$ cat config.mk
export PLATFORM = ihp-sg13g2
export DESIGN_NAME = umi_reghost
export DESIGN_NICKNAME = d
export VERILOG_FILES = /design/src/rtl/umi_reghost.sv
export SDC_FILE = /design/constraint.sdc
export NUM_CORES = 1
export LEC_CHECK = 0
export BUFFER_PORTS_ARGS = -buffer_cell sg13g2_buf_1
export CELL_PAD_IN_SITES_DETAIL_PLACEMENT = 1
export CELL_PAD_IN_SITES_GLOBAL_PLACEMENT = 2
export CORE_AREA = 25 25 334 337
export CTS_CLUSTER_SIZE = 4
export DETAILED_ROUTE_END_ITERATION = 6
export DIE_AREA = 0 0 359 362
export PLACE_DENSITY = 0.75
export SYNTH_ARGS = -nofsm -noshare
export SYNTH_HDL_FRONTEND = slang
export SYNTH_SLANG_ARGS = --single-unit
$ cat constraint.sdc
create_clock -name clk -period 2.4 [get_ports clk]
set_input_delay 0 -clock clk [delete_from_list [all_inputs] [get_ports clk]]
set_output_delay 0 -clock clk [all_outputs]
set_load 0.1 [all_outputs]
$ cat src/rtl/umi_reghost.sv
// umi_reghost
// Host-side register initiator. Turns a one-outstanding register access port
// into single-beat UMI request packets (read, acknowledged write, posted
// write), waits for the matching UMI response and returns read data, the
// response error code, or a timeout indication to the register side.
//
// Ports:
//   clk, nreset          clock, asynchronous active-low reset
//   reg_valid/reg_ready  register access handshake (ready only when idle)
//   reg_write/reg_posted access type (posted only meaningful with write)
//   reg_addr/reg_size    target address and UMI size code
//   reg_wrdata           write data (zero-extended into the UMI data bus)
//   reg_done             one-cycle completion pulse
//   reg_rddata           read data, held until the next read completion
//   reg_err/reg_timeout  completion status, valid with reg_done
//   uhost_req_*          UMI request channel (registered outputs)
//   uhost_resp_*         UMI response channel (never backpressured)

module umi_reghost #(
  parameter int             AW      = 64,
  parameter int             CW      = 32,
  parameter int             DW      = 256,
  parameter int             RW      = 64,
  parameter logic [AW-1:0]  SRCADDR = {AW{1'b0}},
  parameter logic [4:0]     HOSTID  = 5'd0,
  parameter int             TIMEOUT = 1024
) (
  input  logic          clk,
  input  logic          nreset,
  // register access port
  input  logic          reg_valid,
  output logic          reg_ready,
  input  logic          reg_write,
  input  logic          reg_posted,
  input  logic [AW-1:0] reg_addr,
  input  logic [2:0]    reg_size,
  input  logic [RW-1:0] reg_wrdata,
  output logic          reg_done,
  output logic [RW-1:0] reg_rddata,
  output logic [1:0]    reg_err,
  output logic          reg_timeout,
  // UMI request
  output logic          uhost_req_valid,
  input  logic          uhost_req_ready,
  output logic [CW-1:0] uhost_req_cmd,
  output logic [AW-1:0] uhost_req_dstaddr,
  output logic [AW-1:0] uhost_req_srcaddr,
  output logic [DW-1:0] uhost_req_data,
  // UMI response
  input  logic          uhost_resp_valid,
  output logic          uhost_resp_ready,
  input  logic [CW-1:0] uhost_resp_cmd,
  input  logic [AW-1:0] uhost_resp_dstaddr,
  input  logic [AW-1:0] uhost_resp_srcaddr,
  input  logic [DW-1:0] uhost_resp_data
);

  // UMI opcodes
  localparam logic [4:0] REQ_READ   = 5'h01;
  localparam logic [4:0] RESP_READ  = 5'h02;
  localparam logic [4:0] REQ_WRITE  = 5'h03;
  localparam logic [4:0] RESP_WRITE = 5'h04;
  localparam logic [4:0] REQ_POSTED = 5'h05;

  // Timeout fires when the wait counter sits at TIMEOUT-1 without a match.
  localparam logic        TO_EN   = (TIMEOUT != 0) ? 1'b1 : 1'b0;
  localparam logic [31:0] TO_LAST = (TIMEOUT != 0) ? 32'(TIMEOUT - 1) : 32'd0;

  typedef enum logic [1:0] {
    ST_IDLE = 2'd0,
    ST_REQ  = 2'd1,
    ST_WAIT = 2'd2
  } state_t;

  // UMI command field layout:
  //   [4:0] opcode, [7:5] size, [15:8] len, [19:16] qos, [21:20] prot,
  //   [22] eom, [23] eof, [24] ex, [26:25] user/err, [31:27] hostid
  function automatic logic [CW-1:0] umi_pack(
    input logic [4:0] opcode,
    input logic [2:0] size,
    input logic [7:0] len,
    input logic [3:0] qos,
    input logic [1:0] prot,
    input logic       eom,
    input logic       eof,
    input logic       ex,
    input logic [1:0] user,
    input logic [4:0] hostid
  );
    logic [CW-1:0] cmd;
    cmd        = {CW{1'b0}};
    cmd[4:0]   = opcode;
    cmd[7:5]   = size;
    cmd[15:8]  = len;
    cmd[19:16] = qos;
    cmd[21:20] = prot;
    cmd[22]    = eom;
    cmd[23]    = eof;
    cmd[24]    = ex;
    cmd[26:25] = user;
    cmd[31:27] = hostid;
    return cmd;
  endfunction

  state_t        state_r;
  logic          is_read_r;
  logic          is_posted_r;
  logic [31:0]   timer_r;

  logic [4:0]    req_opcode_s;
  logic [CW-1:0] req_cmd_s;
  logic [DW-1:0] req_data_s;
  logic [4:0]    exp_opcode_s;
  logic          match_s;
  logic          expire_s;
  logic          unused_s;

  assign reg_ready        = (state_r == ST_IDLE);
  assign uhost_resp_ready = 1'b1;

  // Response fields this block never inspects.
  assign unused_s = ^{uhost_resp_srcaddr, uhost_resp_data, uhost_resp_cmd};

  // Request command and data built from the incoming access.
  always_comb begin
    req_opcode_s = REQ_READ;
    req_data_s   = {DW{1'b0}};
    if (reg_write) begin
      req_data_s[RW-1:0] = reg_wrdata;
      if (reg_posted) begin
        req_opcode_s = REQ_POSTED;
      end else begin
        req_opcode_s = REQ_WRITE;
      end
    end else begin
      req_opcode_s = REQ_READ;
    end
    req_cmd_s = umi_pack(req_opcode_s, reg_size, 8'd0, 4'd0, 2'd0,
                         1'b1, 1'b1, 1'b0, 2'd0, HOSTID);
  end

  // Response matching and timeout expiry for the outstanding request.
  always_comb begin
    if (is_read_r) begin
      exp_opcode_s = RESP_READ;
    end else begin
      exp_opcode_s = RESP_WRITE;
    end
    match_s  = uhost_resp_valid &&
               (uhost_resp_cmd[4:0] == exp_opcode_s) &&
               (uhost_resp_dstaddr == SRCADDR);
    expire_s = TO_EN && (timer_r == TO_LAST);
  end

  // Transaction FSM with all outputs registered.
  always_ff @(posedge clk or negedge nreset) begin
    if (!nreset) begin
      state_r           <= ST_IDLE;
      is_read_r         <= 1'b0;
      is_posted_r       <= 1'b0;
      timer_r           <= 32'd0;
      uhost_req_valid   <= 1'b0;
      uhost_req_cmd     <= {CW{1'b0}};
      uhost_req_dstaddr <= {AW{1'b0}};
      uhost_req_srcaddr <= {AW{1'b0}};
      uhost_req_data    <= {DW{1'b0}};
      reg_done          <= 1'b0;
      reg_rddata        <= {RW{1'b0}};
      reg_err           <= 2'b00;
      reg_timeout       <= 1'b0;
    end else begin
      reg_done <= 1'b0;
      case (state_r)
        ST_IDLE: begin
          if (reg_valid) begin
            is_read_r         <= ~reg_write;
            is_posted_r       <= reg_write & reg_posted;
            uhost_req_cmd     <= req_cmd_s;
            uhost_req_dstaddr <= reg_addr;
            uhost_req_srcaddr <= SRCADDR;
            uhost_req_data    <= req_data_s;
            uhost_req_valid   <= 1'b1;
            state_r           <= ST_REQ;
          end
        end
        ST_REQ: begin
          if (uhost_req_ready) begin
            uhost_req_valid <= 1'b0;
            timer_r         <= 32'd0;
            if (is_posted_r) begin
              reg_done    <= 1'b1;
              reg_err     <= 2'b00;
              reg_timeout <= 1'b0;
              state_r     <= ST_IDLE;
            end else begin
              state_r <= ST_WAIT;
            end
          end
        end
        ST_WAIT: begin
          // A match wins over an expiry on the same cycle.
          if (match_s) begin
            reg_done    <= 1'b1;
            reg_err     <= uhost_resp_cmd[26:25];
            reg_timeout <= 1'b0;
            if (is_read_r) begin
              reg_rddata <= uhost_resp_data[RW-1:0];
            end
            state_r <= ST_IDLE;
          end else if (expire_s) begin
            reg_done    <= 1'b1;
            reg_err     <= 2'b11;
            reg_timeout <= 1'b1;
            state_r     <= ST_IDLE;
          end else begin
            timer_r <= timer_r + 32'd1;
          end
        end
        default: begin
          uhost_req_valid <= 1'b0;
          state_r         <= ST_IDLE;
        end
      endcase
    end
  end

endmodule

* Word-level counts from Yosys, hierarchy flattened
Index checks and enable logic that the tools add are counted.
** Storage, ports and cells
- Bits in registers :: 242
- Bits in latches :: 0
- Memory bits (writable) :: 0
- Memory bits (read-only) :: 0
- Input port bits :: 554
- Memories kept :: 0
** Cells by class
- Add/subtract/negate cells :: 1
- $mul :: 0
- Divide/modulo/power cells :: 0
- $lt $le $gt $ge :: 0
- Equality and inequality tests :: 10
- Shift operators :: 0
- Mux-type cells :: 32
- Bitwise operators :: 3
- Reduce and logical (&&, ||, !) cells :: 11
** Operator list (count)
- 32-bit 2-to-1 mux :: 3
- 64-bit zero test :: 1
- 64-bit 2-to-1 mux :: 1
- 32-bit case mux with 2 select lines :: 1
- 32-bit by 1-bit adder with 32-bit output, second input constant :: 1
- 32-bit by 10-bit == test with 1-bit output, second input constant :: 1
- 2-bit 2-to-1 mux :: 9
- 1-bit 2-to-1 mux :: 10
- 2-bit != test, second input constant :: 5
- 3-bit 2-to-1 mux :: 3
- 3-bit AND reduction :: 3
- 4-bit AND reduction :: 2
- 2-bit case mux with 3 select lines :: 1
- 5-bit == test :: 1
- 1-bit case mux with 2 select lines :: 2
- 2-bit case mux with 2 select lines :: 1
- 3-bit != test, second input constant :: 1
- 1-bit case mux with 3 select lines :: 1
- 2-bit by 1-bit == test with 1-bit output, second input constant :: 1
- 2-bit == test, second input constant :: 1
- 1-bit logical AND :: 2
- 2-bit zero test :: 1
- 1-bit inverter :: 2
- 2-bit AND reduction :: 1
- 2 further kinds :: 2

* Depth between registers and ports, before layout
Gate-level depths: netlist (run 1).
- Word-level depth :: 6
- Mapped depth :: 10

* Worst setup path before layout (run 1)
OpenSTA, ideal clock, no wires.
- Path type :: reg2reg
- Start :: reg timer_r[0]
- End :: reg timer_r[16]
- Setup time :: 0.118 ns
- Arrival :: 1.240 ns
- Path slack :: 1.042 ns
- Stages on the path, launching flop included :: 10
- Cells stage by stage :: dfrbpq_1 > and4_1 > buf_8 > and4_1 > buf_2 > o21ai_1 > a221oi_1 > buf_2 > nand4_1 > mux2_1
** Between the ends
- Word-level cells in the longest chain between the ends :: 4
- Elaborated cells between the ends (all ways) :: 7
- Classes of those cells :: add/sub: 1; eq/ne: 2; mux: 3; reduce/logical: 1
** Ends and longest elaborated chain
- start: declaration :: RTL line 108 : logic [31:0] timer_r;
- start signal: assignment :: RTL line 216 : timer_r <= timer_r + 32'd1;
- 32-bit by 1-bit adder with 32-bit output :: RTL line 216
- 32-bit 2-to-1 mux :: RTL line 210 : end else if (expire_s) begin
- 32-bit 2-to-1 mux :: RTL line 202 : if (match_s) begin
- 32-bit case mux with 2 select lines :: RTL line 173 : case (state_r)
Parallel ways exist; a longest one is shown, timed or not. The select of a mux whose other input is x is not followed.
A chain may end at the register's enable or synchronous reset.

* Worst setup path after layout (run 1)
Ends and elaborated chain as after synthesis.

==> impl_metrics.json, run 1 <==
{
  "hold_viol": 0,
  "antenna_found_initial": 0,
  "drc_errors": 0,
  "arrival_ns": 1.95,
  "via_per_inst": 5.151,
  "syn_area_per_cell_um2": 18.26,
  "core-area_um2": 95520,
  "fp.dieH_um": 362,
  "synth_ff_type": "dfrbpq_1",
  "max_clock_freq_mhz": 568.7,
  "violations": "max-fanout violations",
  "p_per_area_nw_per_um2": 680.2,
  "status": "complete, but fails checks",
  "overflow": 0,
  "drt-total-wl_um": 77590,
  "drtIter0Drc": 410,
  "seq_area_frac_synth": 0.5551,
  "p_clk_frac": 0.310,
  "dp_hpwl_um": 58120,
  "hold_class": "in -> reg",
  "syn_area_um2": 21000,
  "worstMarginPinSlew_ns": 0.5292,
  "totalPowerFinal_mw": 21.44,
  "setup_violations": 0,
  "final_cell_mix": "buf_1, tielo, dfrbpq_1, dlygate4sd3_1, mux2_1",
  "numCtsBuffers": 77,
  "power_frac_seq": 0.345,
  "netlist_instances": 1150,
  "cellInternalPower_mw": 13.14,
  "synth_compound_gate_area_share": 0.05070,
  "row_count": 82,
  "startpoint": "timer_r[0]",
  "final-seq-area_um2": 11660,
  "start_util": 0.2199,
  "drv_cap": 0,
  "nets": 2512,
  "utilization": 0.3299,
  "end_kind": "register",
  "synth_top_area_cell": "dfrbpq_1",
  "slew_viol_final": 0,
  "max-slew-margin-rel": 0.7889,
  "yosys-top-cells-area": "dfrbpq_1, mux2_1, buf_1",
  "synth_warnings": 1,
  "finalCriticalPeriod_ns": 1.758,
  "ir_drop_mv": 6.550,
  "setup_tns_ns": 0,
  "min_from": "reg_write",
  "clock_latency_ns": 0.33,
  "dpl_cell_area_um2": 24520,
  "cts_tree": "done",
  "clk_pin_slew_ns": 0.02,
  "synthXorXnorAreaFrac": 0.0006911,
  "multi_input_area_um2": 6020,
  "die_area_um2": 130000,
  "synth-seq-cells": 238,
  "ant_nets": 0,
  "ios": 1041,
  "cts.root.buffer_cell": "buf_16",
  "synth_comb_area_leader": "buffers and inverters",
  "muxShareOfSynthArea": 0.1247,
  "worstPathMaxFanout": 8,
  "synth_simple_gate_area_share": 0.1105,
  "tap_cells": 0,
  "p_leak_nw": 4065,
  "crit_required_ns": 2.59,
  "grt_pass1_vias": 11550,
  "swShare": 0.3868,
  "clock_path_buffers": 3,
  "area_delta_synth_final_pct": 50.04,
  "cts_sinks": 238,
  "final_common_cell": "buf_1",
  "diodes": 0,
  "num-fill-cells": 6679,
  "r2r-start": "timer_r[0]",
  "critPathLaunchType": "register",
  "drv_fanout": 1,
  "htreeDepth": 4,
  "p_switching_mw": 8.293,
  "vias": 10100,
  "rsz0062_at_grt": "no",
  "finClkSkew_ns": 0.01750,
  "synth_cell_types": 34,
  "track_usage": 0.07595,
  "drive_above_1_share": 0.05864,
  "chipWidth_um": 359,
  "period_share": 0.7327,
  "gp_congestion": 0.6742,
  "grt_max_degree": 17,
  "io_buffer_count": 478,
  "wire_per_inst_um": 39.57,
  "fin_area_um2": 31510,
  "grt_pass1_wl_um": 107200,
  "combPwrFrac": 0.344,
  "cts_resized": 0,
  "worst-setup-path-type": "reg -> reg",
  "yosysTopAreaCellShare": 0.5551,
  "drtPass1Iterations": 4
}
==> final timing paths <==
check                                         to  depth (start not counted)  slack [ns]
max                                  timer_r[16]                          8        0.64
min                           uhost_req_data[35]                          4        0.15
max reg2reg                          timer_r[16]                          8        0.64
min reg2reg                   uhost_req_data[35]                          2        0.29
max in group asynchronous  uhost_req_dstaddr[56]                          5        1.16
min in group asynchronous      uhost_req_data[1]                          2        0.42
==> area by class of cell <==
class	count	area share
repair buffers	793	0.2437
clock inverters	1	0.0002303
multi-input cells	487	0.1910
clock buffers	81	0.1166
inverters	80	0.01382
flip-flops and latches	238	0.3700
tie cells	281	0.06471
==> power groups by stage <==
stage                     combinational, mW  clock [mW]  sequential [mW]
final                                  7.38        6.65             7.40
after floorplan                        2.13           0             11.1
after detailed placement               7.09           0             7.43
after global routing                   7.69        6.94             7.50
after global placement                 7.09           0             7.37
after CTS                              7.34        6.70             7.40
==> per-stage QoR <==
stage,hold WS [ns],std cells,worst slack (ns)
floorplan,0.09701,1429,1.042
global placement,0.1651,1676,0.5110
detailed placement,0.1721,1676,0.4822
CTS,0.003061,1960,0.5503
global route,0.09799,1961,0.4357
finish,0.1467,1961,0.6416
==> critical path, stage by stage (launching register included) <==
cell      delay, ns
dfrbpq_1       0.23
and4_1         0.17
buf_1          0.18
and4_1         0.28
o21ai_1        0.07
a221oi_1       0.17
buf_1          0.19
nand4_1        0.16
mux2_1         0.17
==> layer usage <==
| layer | global-route usage | wire length [um] | vias up | share of wire |
|---|---|---|---|---|
| Metal2 | 0.1603 | 35220 | 4876 | 0.45 |
| Metal5 | 0 | 11 | - | 0.00014 |
| Metal4 | 0.001933 | 1015 | 4 | 0.013 |
| Metal1 | - | - | 5101 | - |
| Metal3 | 0.1425 | 41350 | 121 | 0.53 |
==> cells by family after synthesis <==
kind of cell    after synthesis
flops                       238
compound gates              110
mux                         144
other cells                   2
simple gates                232
buf+inv                     423
xor+xnor                      1
==> cell usage after synthesis, types with 2 or more instances <==
| library cell | number |
|---|---|
| a21o_1 | 10 |
| a21oi_1 | 20 |
| a221oi_1 | 5 |
| a22oi_1 | 2 |
| and2_1 | 17 |
| and3_1 | 3 |
| and4_1 | 9 |
| buf_1 | 323 |
| buf_16 | 7 |
| buf_2 | 4 |
| buf_4 | 4 |
| buf_8 | 5 |
| dfrbpq_1 | 238 |
| inv_1 | 80 |
| mux2_1 | 140 |
| mux2_2 | 4 |
| nand2_1 | 18 |
| nand2b_1 | 15 |
| nand3_1 | 86 |
| nand4_1 | 15 |
| nor2_1 | 32 |
| nor2b_1 | 2 |
| nor3_1 | 3 |
| nor3_2 | 2 |
| nor4_1 | 10 |
| nor4_2 | 14 |
| o21ai_1 | 73 |
| or2_1 | 3 |
==> state kept, by name (all words and copies together), names as in the netlist <==
signal / flops
is_read_r: 1
reg_done: 1
reg_err: 2
reg_rddata: 64
reg_timeout: 1
state_r: 2
timer_r: 32
uhost_req_cmd: 6
uhost_req_data: 64
uhost_req_dstaddr: 64
uhost_req_valid: 1
==> timing repair <==
item,4_1_cts,5_1_grt
setup buffers,0,0
hold buffers,202,1
endpoints found under the hold margin,201,2
Note: power is estimated with default switching activity, not from simulation.
==> run 2, diff against run 1 <==
ABC_AREA = 1   (was not set)
CORE_AREA = 25 25 333 336   (was 25 25 334 337)
DIE_AREA = 0 0 358 361   (was 0 0 359 362)
PLACE_DENSITY = 0.76   (was 0.75)
clock period = 1.8 ns   (was 2.4 ns; I/O delays follow)
==> run 2 against run 1 <==
Net effect:
- the flow still finishes with violations (max-fanout violations)
- power up 32%
- hold slack better by 0.048 ns
- register-to-register slack worse by 0.58 ns
- combinational power up 30%
- critical endpoint is now reg_rddata[16]
- largest power group unchanged
- highest routed layer unchanged
==> impl_metrics.json, run 2 <==
{
  "drv_cap": 0,
  "netlist_instances": 1202,
  "fp.dieH_um": 361,
  "antenna_found_initial": 1,
  "overflow": 0,
  "max_clock_freq_mhz": 576.2,
  "hold_class": "in -> reg",
  "setup_slack_ns": 0.06445,
  "synth_top_area_cell": "dfrbpq_1",
  "gp_congestion": 0.6619,
  "worst-setup-path-type": "reg -> reg",
  "finClkSkew_ns": 0.01564,
  "chipWidth_um": 358,
  "crit_required_ns": 1.99,
  "ant_nets": 0,
  "finalCriticalPeriod_ns": 1.736,
  "ios": 1041,
  "crit_end": "reg_rddata[16]",
  "wire_per_inst_um": 42.99,
  "r2r-start": "is_read_r",
  "drt-total-wl_um": 87650,
  "drive_above_1_share": 0.05787,
  "drtPass1Iterations": 4,
  "totalPowerFinal_mw": 28.32,
  "violations": "max-fanout violations",
  "slew_viol_final": 0,
  "p_per_area_nw_per_um2": 902.4,
  "cp_slowest_cell": "mux2_1",
  "rsz0062_at_grt": "yes",
  "yosysMostFrequentCell": "buf_1",
  "grt_pass1_wl_um": 117800,
  "synth_warnings": 1,
  "dpl_cell_area_um2": 24320,
  "arrival_ns": 1.92,
  "synth_ff_type": "dfrbpq_1",
  "setup_violations": 0,
  "start_util": 0.2160,
  "status": "complete, but fails checks",
  "nets": 2590,
  "die_area_um2": 129200,
  "synth-seq-cells": 238,
  "drv_fanout": 1,
  "drc_errors": 0,
  "hold_viol": 0,
  "p_leak_nw": 3965,
  "area_delta_synth_final_pct": 54.47,
  "seq_area_frac_synth": 0.5739,
  "max_stage_delay_ns": 0.22,
  "yosys-top-cells-area": "dfrbpq_1, mux2_1, buf_1",
  "fin_area_um2": 31380,
  "place_ws_ns": -0.002988,
  "cts.root.buffer_cell": "buf_16",
  "period_share": 0.9642,
  "track_usage": 0.08536,
  "r2r_end": "reg_rddata[16]",
  "row_count": 81,
  "netlist_top_cells_count": "buf_1, dfrbpq_1, inv_1, mux2_1, nand2_1",
  "final_common_cell": "buf_1",
  "diodes": 0,
  "dp_hpwl_um": 63930,
  "htreeDepth": 4,
  "numCtsBuffers": 77,
  "io_buffer_count": 478,
  "drtIter0Drc": 686,
  "rr_worst_depth": 9,
  "final_cell_mix": "buf_1, tielo, dfrbpq_1, dlygate4sd3_1",
  "grt_pass1_vias": 11910,
  "startpoint": "is_read_r",
  "worstPathMaxFanout": 8,
  "worstMarginPinSlew_ns": 0.5261,
  "setup_tns_ns": 0,
  "rrSetupSlack_ns": 0.06,
  "syn_area_um2": 20320,
  "min_from": "uhost_resp_dstaddr[44]",
  "clock_latency_ns": 0.32,
  "cts_sinks": 238,
  "clk_pin_slew_ns": 0.02,
  "clock_path_buffers": 3,
  "critPathLaunchType": "register",
  "core-area_um2": 94060,
  "end_kind": "register",
  "vias": 10730,
  "ir_drop_mv": 11.23,
  "worst_hold_slack_ns": 0.1947,
  "grt_max_degree": 17,
  "cts_tree": "done",
  "syn_area_per_cell_um2": 16.90,
  "tap_cells": 0,
  "max-slew-margin-rel": 0.7902,
  "via_per_inst": 5.262,
  "yosysTopAreaCellShare": 0.5739,
  "reg_top3": "reg_rddata x64, uhost_req_data x64, uhost_req_dstaddr x64",
  "holdPathStages": 8,
  "cp_cell_sequence": "inv_1, o21ai_1, nand3_1, nor4_2, nand4_1, buf_4, buf_2, buf_1, mux2_1",
  "synth_cell_types": 29
}
## run 2: layout make-up
type | count | area, um^2
clock inverters | 1 | 7.258
inverters | 133 | 727.6
tie cells | 281 | 2039
flip-flops and latches | 238 | 11670
repair buffers | 793 | 7639
multi-input cells | 512 | 5626
fillers | 6660 | 62680
clock buffers | 81 | 3674
## run 2: worst min-delay path by stage
stage / slack [ns] / to
floorplan: 0.08 / uhost_req_cmd[1]
global placement: 0.17 / uhost_req_cmd[1]
detailed placement: 0.18 / uhost_req_data[45]
CTS: 0.13 / uhost_req_data[22]
global route: 0.16 / uhost_req_dstaddr[50]
finish: 0.19 / reg_err[1]
## run 2: critical path: cells and delay by family, from the launching register on
kind                   cells  cell delay (ns)
AOI/OAI and AO/OA          1             0.09
buffers and inverters      4             0.55
DFF                        1             0.20
muxes                      1             0.22
and+or+nand+nor            3             0.55
## run 2: kinds of logic after synthesis
group / synth area share
other: 0.0007145
AND/OR/NAND/NOR: 0.1158
AO/OA/AOI/OAI: 0.04269
buffers and inverters: 0.1491
flip-flops: 0.5739
XOR/XNOR: 0.0007145
multiplexers: 0.1170
## run 2: per-layer routing
metal,vias up,global-route usage,wire length [um]
Metal1,5174,-,-
Metal2,5185,0.1715,36550
Metal3,333,0.1639,47910
Metal4,38,0.005487,2659
Metal5,-,0.0006872,525
## run 2: stage by stage
step             util  std cells
5_1_grt        0.3336       2039
3_3_place_gp   0.2585       1746
4_1_cts        0.3328       2031
3_5_place_dp   0.2586       1747
6_report       0.3336       2039
2_1_floorplan       -       1481
## run 2: timing repair
| item | 4_1_cts | 5_1_grt |
|---|---|---|
| gates resized for setup | 0 | 7 |
| setup endpoints to repair | 0 | 13 |
| hold buffers | 202 | 0 |
| setup buffers | 0 | 8 |
| hold endpoints to repair | 204 | 0 |
## run 2: report_power, final
group          switching (mW)  internal, mW
logic                    8.00          1.56
registers               0.600          9.22
clock network            2.42          6.51
